<file path="src/rtl/pattern_tx.sv">
// Serial pattern transmitter: sends a latched WIDTH-bit pattern MSB-first,
// holding each bit for D clocks and repeating the whole pattern R times.
module pattern_tx #(
    parameter int WIDTH = 7,
    parameter int DIV_W = 16,
    parameter int RPT_W = 8
) (
    input  logic             sys_clk,
    input  logic             sys_rst_n,
    input  logic             start,
    input  logic             abort,
    input  logic [WIDTH-1:0] pattern_in,
    input  logic [DIV_W-1:0] bit_div,
    input  logic [RPT_W-1:0] repeat_cnt,
    output logic             seq_signal,
    output logic             seq_valid,
    output logic             busy,
    output logic             done
);

    localparam int IW = $clog2(WIDTH + 1);
    localparam logic [IW-1:0] LAST_IDX = IW'(WIDTH - 1);

    typedef enum logic {IDLE, SEND} state_t;

    state_t           state;
    logic [WIDTH-1:0] pat_lat;
    logic [WIDTH-1:0] shreg;
    logic [WIDTH-1:0] sh_next;
    logic [DIV_W-1:0] div_lat;
    logic [DIV_W-1:0] bit_cnt;
    logic [RPT_W-1:0] rpt_left;
    logic [IW-1:0]    bit_idx;
    logic             end_bit;
    logic             last_bit;
    logic             last_rep;

    // bit_cnt counts 0..D-1 within a bit; rpt_left holds repetitions still to send
    assign sh_next  = shreg << 1;
    assign end_bit  = (bit_cnt == div_lat - DIV_W'(1));
    assign last_bit = (bit_idx == LAST_IDX);
    assign last_rep = (rpt_left == RPT_W'(1));

    always_ff @(posedge sys_clk or negedge sys_rst_n) begin
        if (!sys_rst_n) begin
            state      <= IDLE;
            pat_lat    <= '0;
            shreg      <= '0;
            div_lat    <= '0;
            bit_cnt    <= '0;
            rpt_left   <= '0;
            bit_idx    <= '0;
            seq_signal <= 1'b0;
            seq_valid  <= 1'b0;
            busy       <= 1'b0;
            done       <= 1'b0;
        end else begin
            done <= 1'b0;
            case (state)
                IDLE: begin
                    // abort wins over a simultaneous start
                    if (start && !abort) begin
                        pat_lat    <= pattern_in;
                        shreg      <= pattern_in;
                        div_lat    <= (bit_div == '0) ? DIV_W'(1) : bit_div;
                        rpt_left   <= (repeat_cnt == '0) ? RPT_W'(1) : repeat_cnt;
                        bit_cnt    <= '0;
                        bit_idx    <= '0;
                        seq_signal <= pattern_in[WIDTH-1];
                        seq_valid  <= 1'b1;
                        busy       <= 1'b1;
                        state      <= SEND;
                    end
                end
                SEND: begin
                    if (abort) begin
                        state      <= IDLE;
                        seq_signal <= 1'b0;
                        seq_valid  <= 1'b0;
                        busy       <= 1'b0;
                    end else if (!end_bit) begin
                        bit_cnt <= bit_cnt + DIV_W'(1);
                    end else begin
                        bit_cnt <= '0;
                        if (!last_bit) begin
                            shreg      <= sh_next;
                            seq_signal <= sh_next[WIDTH-1];
                            bit_idx    <= bit_idx + IW'(1);
                        end else if (!last_rep) begin
                            // seamless reload: next repetition's MSB follows directly
                            shreg      <= pat_lat;
                            seq_signal <= pat_lat[WIDTH-1];
                            bit_idx    <= '0;
                            rpt_left   <= rpt_left - RPT_W'(1);
                        end else begin
                            state      <= IDLE;
                            seq_signal <= 1'b0;
                            seq_valid  <= 1'b0;
                            busy       <= 1'b0;
                            done       <= 1'b1;
                        end
                    end
                end
                default: state <= IDLE;
            endcase
        end
    end

endmodule

</file>
<file path="config.mk">
export PLATFORM = asap7
export DESIGN_NAME = pattern_tx
export DESIGN_NICKNAME = d
export VERILOG_FILES = /design/src/rtl/pattern_tx.sv
export SDC_FILE = /design/constraint.sdc
export NUM_CORES = 1
export LEC_CHECK = 0
export BUFFER_PORTS_ARGS = -buffer_cell BUFx2_ASAP7_75t_R
export CORE_UTILIZATION = 50
export CORNER = BC
export DETAILED_ROUTE_END_ITERATION = 7
export PLACE_DENSITY = 0.76
export SYNTH_ARGS = -nofsm -noshare
export SYNTH_HDL_FRONTEND = slang
export SYNTH_SLANG_ARGS = --single-unit
</file>
<file path="constraint.sdc">
# times in ps, capacitances in fF
create_clock -name sys_clk -period 540 [get_ports sys_clk]
set_clock_uncertainty 5 [all_clocks]
set_input_delay 108 -clock sys_clk [delete_from_list [all_inputs] [get_ports sys_clk]]
set_output_delay 108 -clock sys_clk [all_outputs]
set_load 5 [all_outputs]
</file>
==> results.yml, run 1 <==
final_layout:
  fin_nets: 590
  num_antenna_cells: 0
  fillCellCount: 664
  design_area_sq_um: 72.14
  drive_gt1_frac: 0.2982
  final_cell_mix: "DFFASRHQNx1 (60), TIEHIx1 (60), NAND2x1 (41), AO21x1 (41), BUFx2 (39)"
  area_growth_pct: 11.22
  instances_no_fill: 642
grt:
  grt_max_degree: 61
  use_m3: 0.1739
  use_m2: 0.2095
  grt-ovfl-total: 0
  grt_pass1_vias: 4395
  grt_pass1_wl_mm: 2.067
  grt_use_total: 0.08804
  grt.busiest_layer: "M2"
  gr-usage-m4: 0.02118
place:
  finalWeightedCongestion: 0.5750
  placed_area_sq_um: 70.13
  place_inst: 626
  hpwlAfterDp_um: 908.8
  place_ws_ps: 186.1
  io_buffer_count: 38
detailed_routing:
  ant_nets: 0
  drc: 0
  wire_per_inst_um: 1.964
  first_pass_iters: 4
  routed_wl_mm: 1.261
  vias_per_cell: 7.464
  vias: 4792
  dr.first_iter.drc_count: 113
setup_path:
  worstPathRequired_ps: 576
  r2r_start: "div_lat[4]"
  r2r_cells: 7
  r2r_end: "bit_cnt[11]"
  r2r_slack_ps: 196
  start_kind: "flip-flop"
  path_class: "reg -> reg"
  worstPathMaxFanout: 14
  arrival_ps: 380
  cp-end-kind: "flip-flop"
die:
  row_count: 41
  initial_core_util: 0.5167
  fp.dieH_um: 13.39
  die_w_um: 13.39
  core_area_sq_um: 125.5
  ioPinCount: 39
  die-area_sq_um: 179.3
power_and_ir_drop:
  power_leakage_nw: 37.56
  powerDensity_nw_per_um2: 12690
  ir_worst_vdd_mv: 3.227
clock_network:
  cts_tree: "built"
  postCtsSetupRepairBufs: 0
  clk_path_buf_depth: 2
  clk_latency_ps: 46
  clk_pin_slew_worst_paths_ps: 16
  hold_buffers: 0
  h-tree-depth: 3
  clkSinkCount: 60
  cts-root-buf: "BUFx4"
  cts_buffers: 9
  ctsResizeCount: 0
sta:
  fin_crit_ps: 343.8
  rsz0062_at_grt: "false"
  layout_setup_ws_ps: 196.2
  max_slew_margin: 0.3939
  hold_slack_ps: 34.46
  timing.final.max_slew_violations: 0
  finalSetupViolations: 0
  fmax_ghz: 2.909
  worst_slew_pin_slew_ps: 194.0
  finalHoldViolations: 0
  fin_setup_tns_ps: 0
  fin_crit_sh: 0.6366
synth:
  seq_area_frac_synth: 0.3506
  synth_flop_cell: "DFFASRHQNx1"
  synth_top_area_frac: 0.3506
  synth_seq_cells: 60
  synthesis.area_sq_um: 64.87
  synth.distinct_cells: 39
  avgSynthCellArea_sq_um: 0.1363
  ys.warnings.count: 1
  synthCells: 476
  synthArstFlopShare: 1.000
  yosysTopAreaCell: "DFFASRHQNx1"
  ys_top_cells_by_area: "DFFASRHQNx1 (35%), AO21x1 (5.5%), NAND2x1 (5.5%)"
worst_hold_path:
  min_path_type: "reg -> reg"
  hold_path_depth: 1
  min_from: "busy"
  hold_path_end: "busy"
flow_run:
  drv_cap: 0
status:
  outcome: "completed"
==> where the power goes <==
group	leakage, nW	switching [mW]	total [mW]	internal [mW]
sequential	6.69	0.0889	0.316	0.227
combinational	29.2	0.201	0.447	0.246
clock	1.66	0.0634	0.153	0.0893
==> layout make-up <==
type,count,area [sq um],area share
tie cells,60,2.624,0.03638
repair buffers,40,2.945,0.04082
well taps,82,2.391,0.03314
clock inverters,2,0.1458,0.002021
multi-input cells,350,37.94,0.5259
inverters,34,1.487,0.02061
flip-flops and latches,60,22.74,0.3153
clock buffers,14,1.866,0.02587
==> sequential cells by signal, indices dropped and copies added, names as in the netlist, 3 cells and up <==
name / count
bit_idx: 3
pat_lat: 7
bit_cnt: 16
rpt_left: 8
div_lat: 16
shreg: 6
==> synth_stat cells (3+ instances only) <==
cell type     n
AOI21x1       5
AO21x1       41
BUFx2        24
XNOR2x2      21
OAI21x1       7
OA21x2       12
XOR2x2       14
AOI22x1       3
OA222x2       6
INVx1        34
AO221x1       3
OA211x2      17
OR3x1        33
AND3x1       28
OR5x1         5
OR4x1         7
BUFx6f        5
AND2x4        4
NOR2x1       27
AND4x1       14
AND3x2        6
DFFASRHQNx1  60
AND5x2        3
NAND2x1      41
AND2x2       17
OR2x2         6
OAI22x1       3
NAND3x1       4
AND5x1       12
==> per-layer routing <==
layer | wire [um] | up-vias
M7 | 0 | -
M3 | 623 | 296
M6 | 0 | 0
M2 | 478 | 2659
M5 | 35 | 2
M1 | - | 1798
M4 | 123 | 37
==> worst max-delay path by stage <==
| stage | from | endpoint | slack (ps) | cells past startpoint |
|---|---|---|---|---|
| after global placement | start | bit_cnt[11] | 188 | 8 |
| after global routing | div_lat[4] | bit_cnt[11] | 187 | 7 |
| after floorplan | abort | bit_cnt[11] | 251 | 7 |
| after CTS | div_lat[4] | bit_cnt[11] | 198 | 7 |
| after detailed placement | start | bit_cnt[11] | 186 | 8 |
| final | div_lat[4] | bit_cnt[11] | 196 | 7 |
==> logic make-up (layout without fill, tap and decap cells) <==
family          count (synthesis)  count (layout)  synth area share
other cells                     1              60         0.0006743
buf+inv                        65              90           0.06383
compound gates                105             105            0.1803
simple gates                  209             209            0.3154
xor+xnor                       36              36           0.08923
flops                          60              60            0.3506
==> worst max-delay path, stage by stage, from the launching register on <==
cell         delay [ps]
DFFASRHQNx1          61
AND5x2               50
AND4x1               35
XNOR2x2              29
AO21x1               16
OR5x1                66
AO21x2               47
AND2x4               23
==> stage by stage <==
stage,power [mW],utilization
4_1_cts,0.9131,0.5747
2_1_floorplan,0.7276,-
3_3_place_gp,0.7533,0.5587
6_report,0.9157,0.5747
5_1_grt,0.9438,0.5747
3_5_place_dp,0.7614,0.5587
Power figures use the tool's default switching activity.
==> inputs of run 2 (changes only) <==
PLACE_DENSITY = 0.79   (was 0.76)
clock period = 310 ps   (was 540 ps; I/O delays follow)
==> results.yml, run 2 (synthesized netlist as in run 1, its figures left out) <==
detailed_routing:
  vias_per_cell: 7.268
  first_pass_iters: 4
  vias: 4775
  wire_per_inst_um: 1.922
  dr.first_iter.drc_count: 163
  drc: 0
  routed_wl_mm: 1.263
  ant_nets: 0
setup_path:
  start_kind: "flip-flop"
  cp-end-kind: "flip-flop"
  path_class: "reg -> reg"
  arrival_ps: 330
  worstPathRequired_ps: 347
  worstPathMaxFanout: 14
place:
  placed_area_sq_um: 71.56
  io_buffer_count: 38
  finalWeightedCongestion: 0.5797
  hpwlAfterDp_um: 931
clock_network:
  cts_buffers: 9
  cts-root-buf: "BUFx4"
  cts_tree: "built"
  h-tree-depth: 3
  clk_latency_ps: 46
  postCtsSetupRepairBufs: 0
  hold_buffers: 0
  clkSinkCount: 60
  clk_pin_slew_worst_paths_ps: 16
  ctsResizeCount: 0
  clk_path_buf_depth: 2
sta:
  timing.final.max_slew_violations: 0
  hold_slack_ps: 23.19
  fin_setup_tns_ps: 0
  fin_crit_ps: 292.9
  fin_crit_sh: 0.9448
  max_slew_margin: 0.3711
  worst_slew_pin_slew_ps: 201.3
  finalHoldViolations: 0
  rsz0062_at_grt: "false"
  fmax_ghz: 3.414
  finalSetupViolations: 0
final_layout:
  area_growth_pct: 13.22
  fin_nets: 605
  design_area_sq_um: 73.44
  final_cell_mix: "DFFASRHQNx1 (60), TIEHIx1 (60), NAND2x1 (41), AO21x1 (41), BUFx2 (40)"
  num_antenna_cells: 0
  drive_gt1_frac: 0.3165
  reg_top3: "bit_cnt x16, div_lat x16, rpt_left x8"
die:
  fp.dieH_um: 13.39
  die_w_um: 13.39
  initial_core_util: 0.5167
  row_count: 41
  core_area_sq_um: 125.5
  ioPinCount: 39
  die-area_sq_um: 179.3
grt:
  grt_pass1_vias: 4368
  grt_pass1_wl_mm: 2.066
  grt_max_degree: 61
  grt_use_total: 0.08845
  grt-ovfl-total: 0
worst_hold_path:
  min_path_type: "in -> reg"
status:
  outcome: "completed"
power_and_ir_drop:
  powerDensity_nw_per_um2: 21940
  ir_worst_vdd_mv: 6.409
  power_leakage_nw: 38.88
flow_run:
  drv_cap: 0
-- run 2: cell types whose count changed in the layout (fill, tap and decap cells not counted), sizes merged --
| cell | previous run | this run |
|---|---|---|
| BUF | 54 | 69 |
-- run 2: layout make-up --
type,instances,area (sq um)
fill,665,52.09
timing repair buffer,55,4.374
tap,82,2.391
clock inverter,2,0.1750
inverter,34,1.487
sequential,60,22.74
tie,60,2.624
multi-input combinational,350,37.94
clock buffer,14,1.706
-- run 2: through the flow --
| step | utilization | std cells | worst slack, ps | power (mW) |
|---|---|---|---|---|
| floorplan | - | 535 | 28.84 | 1.267 |
| detailed placement | 0.5700 | 641 | 22.49 | 1.358 |
| global placement | 0.5700 | 641 | 24.75 | 1.345 |
| finish | 0.5850 | 657 | 17.12 | 1.611 |
| global route | 0.5850 | 657 | 12.81 | 1.662 |
| CTS | 0.5850 | 657 | 19.00 | 1.609 |
-- run 2: critical path: stages (launching register included) --
cell	delay, ps
DFFASRHQNx1	51
AND5x2	44
AND3x1	29
XNOR2x2	26
OR5x1	26
OR5x1	42
AO21x2	38
AND2x4	23
-- run 2: final timing paths --
path                            depth (start not counted)         from  slack, ps     endpoint
worst max-delay path                                    7   div_lat[0]         17  bit_cnt[11]
worst min-delay path                                    2  bit_div[14]         23  div_lat[14]
worst max register to register                          7   div_lat[0]         17  bit_cnt[11]
worst min register to register                          1         busy         35         busy
max in group asynchronous                               1    sys_rst_n        213   bit_cnt[9]
min in group asynchronous                               1    sys_rst_n         45   pat_lat[2]
-- run 2: routing by layer --
metal  track usage  vias up  wire length (um)
M1               -     1828                 -
M2          0.2096     2574               471
M3          0.1776      336               631
M4         0.02251       37               131
M5         0.02259        0                29
M6               0        0                 0
M7               0        -                 0
-- run 2: power breakdown --
part | internal (mW) | total, mW | switching (mW) | leakage [nW]
logic | 0.452 | 0.839 | 0.386 | 30.7
clock network | 0.139 | 0.249 | 0.111 | 1.51
registers | 0.396 | 0.523 | 0.128 | 6.69
total | 0.987 | 1.61 | 0.624 | 38.9
==> inputs of run 3 (changes only) <==
CORE_UTILIZATION = 54   (was 50)
PLACE_DENSITY = 0.81   (was 0.79)
clock period = 380 ps   (was 310 ps; I/O delays follow)
==> results.yml, run 3 (synthesized netlist as in run 1, its figures left out) <==
status:
  outcome: "completed"
sta:
  timing.final.max_slew_violations: 0
  finalSetupViolations: 0
  fin_crit_sh: 0.8626
  rsz0062_at_grt: "false"
  fin_crit_ps: 327.8
  max_slew_margin: 0.4003
  fmax_ghz: 3.051
  worst_slew_pin_slew_ps: 191.9
  finalHoldViolations: 0
  fin_setup_tns_ps: 0
  layout_setup_ws_ps: 52.22
place:
  finalWeightedCongestion: 0.5701
  hpwlAfterDp_um: 905.8
  place_ws_ps: 58.48
  io_buffer_count: 38
  placed_area_sq_um: 70.42
setup_path:
  critPathBufInv: 0
  cp_cell_sequence: "AND5x2, AND3x1, XOR2x2, AND5x1, AND5x2, AND5x1, AO221x1"
  cpLargestDelayFamily: "simple AND/OR/NAND/NOR gates"
  cp-end-kind: "flip-flop"
  worstPathMaxFanout: 24
  path_class: "reg -> reg"
  cp-startpoint: "div_lat[4]"
  cp_slowest_cell: "DFFASRHQNx1"
  r2r_start: "div_lat[4]"
  arrival_ps: 355
  start_kind: "flip-flop"
  slowest_delay_ps: 60
  worstPathRequired_ps: 407
clock_network:
  clk_pin_slew_worst_paths_ps: 15
  clkSinkCount: 60
  postCtsSetupRepairBufs: 0
  h-tree-depth: 3
  clk_latency_ps: 46
  cts-root-buf: "BUFx4"
  hold_buffers: 0
  cts_buffers: 9
  ctsResizeCount: 0
  clk_path_buf_depth: 2
  cts_tree: "built"
final_layout:
  num_antenna_cells: 0
  drive_gt1_frac: 0.3007
  final_cell_mix: "DFFASRHQNx1 (60), TIEHIx1 (60), NAND2x1 (41), AO21x1 (41), BUFx2 (39)"
  fin_nets: 594
  reg_top3: "bit_cnt x16, div_lat x16, rpt_left x8"
  area_growth_pct: 11.10
  design_area_sq_um: 72.07
  fillCellCount: 591
detailed_routing:
  routed_wl_mm: 1.250
  wl_m4_um: 124
  vias_per_cell: 7.438
  vias: 4775
  drc: 0
  dr.first_iter.drc_count: 189
  route.top_layer_used: "M5"
  first_pass_iters: 4
  wl_m2_um: 471
  ant_nets: 0
  wire_per_inst_um: 1.947
  m3_length_um: 615
grt:
  grt_pass1_vias: 4518
  grt-ovfl-total: 0
  grt_pass1_wl_mm: 2.078
  grt_use_total: 0.09460
  grt_max_degree: 61
die:
  die_w_um: 12.96
  initial_core_util: 0.5506
  row_count: 40
  ioPinCount: 39
  core_area_sq_um: 117.8
  die-area_sq_um: 168.0
  fp.dieH_um: 12.96
power_and_ir_drop:
  finalPower_mw: 1.270
  powerDensity_nw_per_um2: 17620
  ir_worst_vdd_mv: 5.463
  power_leakage_nw: 37.59
worst_hold_path:
  min_from: "busy"
  min_path_type: "reg -> reg"
flow_run:
  drv_cap: 0
run 3: metal layers:
layer  vias up  track usage
M7           -            0
M6           0            0
M5           0      0.02991
M4          40      0.02441
M3         309       0.1887
M2        2622       0.2217
M1        1804            -
run 3: power by group:
part / leakage (nW) / switching, mW / internal (mW) / total, mW
Combinational: 29.6 / 0.279 / 0.350 / 0.629
Sequential: 6.69 / 0.132 / 0.323 / 0.455
Clock: 1.31 / 0.0836 / 0.102 / 0.186
Total: 37.6 / 0.495 / 0.775 / 1.27
run 3: area by class of cell:
cell class	count	area, sq um	share of cell area
Timing Repair Buffer	44	3.295	0.04572
Clock buffer	13	1.575	0.02185
Tap cell	80	2.333	0.03237
Clock inverter	1	0.07290	0.001012
Sequential cell	60	22.74	0.3156
Inverter	34	1.487	0.02064
Tie cell	60	2.624	0.03642
Multi-Input combinational cell	350	37.94	0.5264
run 3: path summary, 6_finish.rpt:
| path | endpoint | slack [ps] | cells after the start |
|---|---|---|---|
| max | rpt_left[1] | 52 | 7 |
| min | busy | 34 | 1 |
| max reg2reg | rpt_left[1] | 52 | 7 |
| min reg2reg | busy | 34 | 1 |
| max in group asynchronous | bit_cnt[8] | 270 | 1 |
| min in group asynchronous | shreg[2] | 66 | 1 |
run 3: through the flow:
stage | hold WS [ps] | utilization | std cells
finish | 34.19 | 0.6118 | 642
global route | 34.81 | 0.6118 | 642
floorplan | 32.25 | - | 535
detailed placement | 33.59 | 0.5978 | 628
CTS | 34.17 | 0.6118 | 642
global placement | 33.52 | 0.5978 | 628
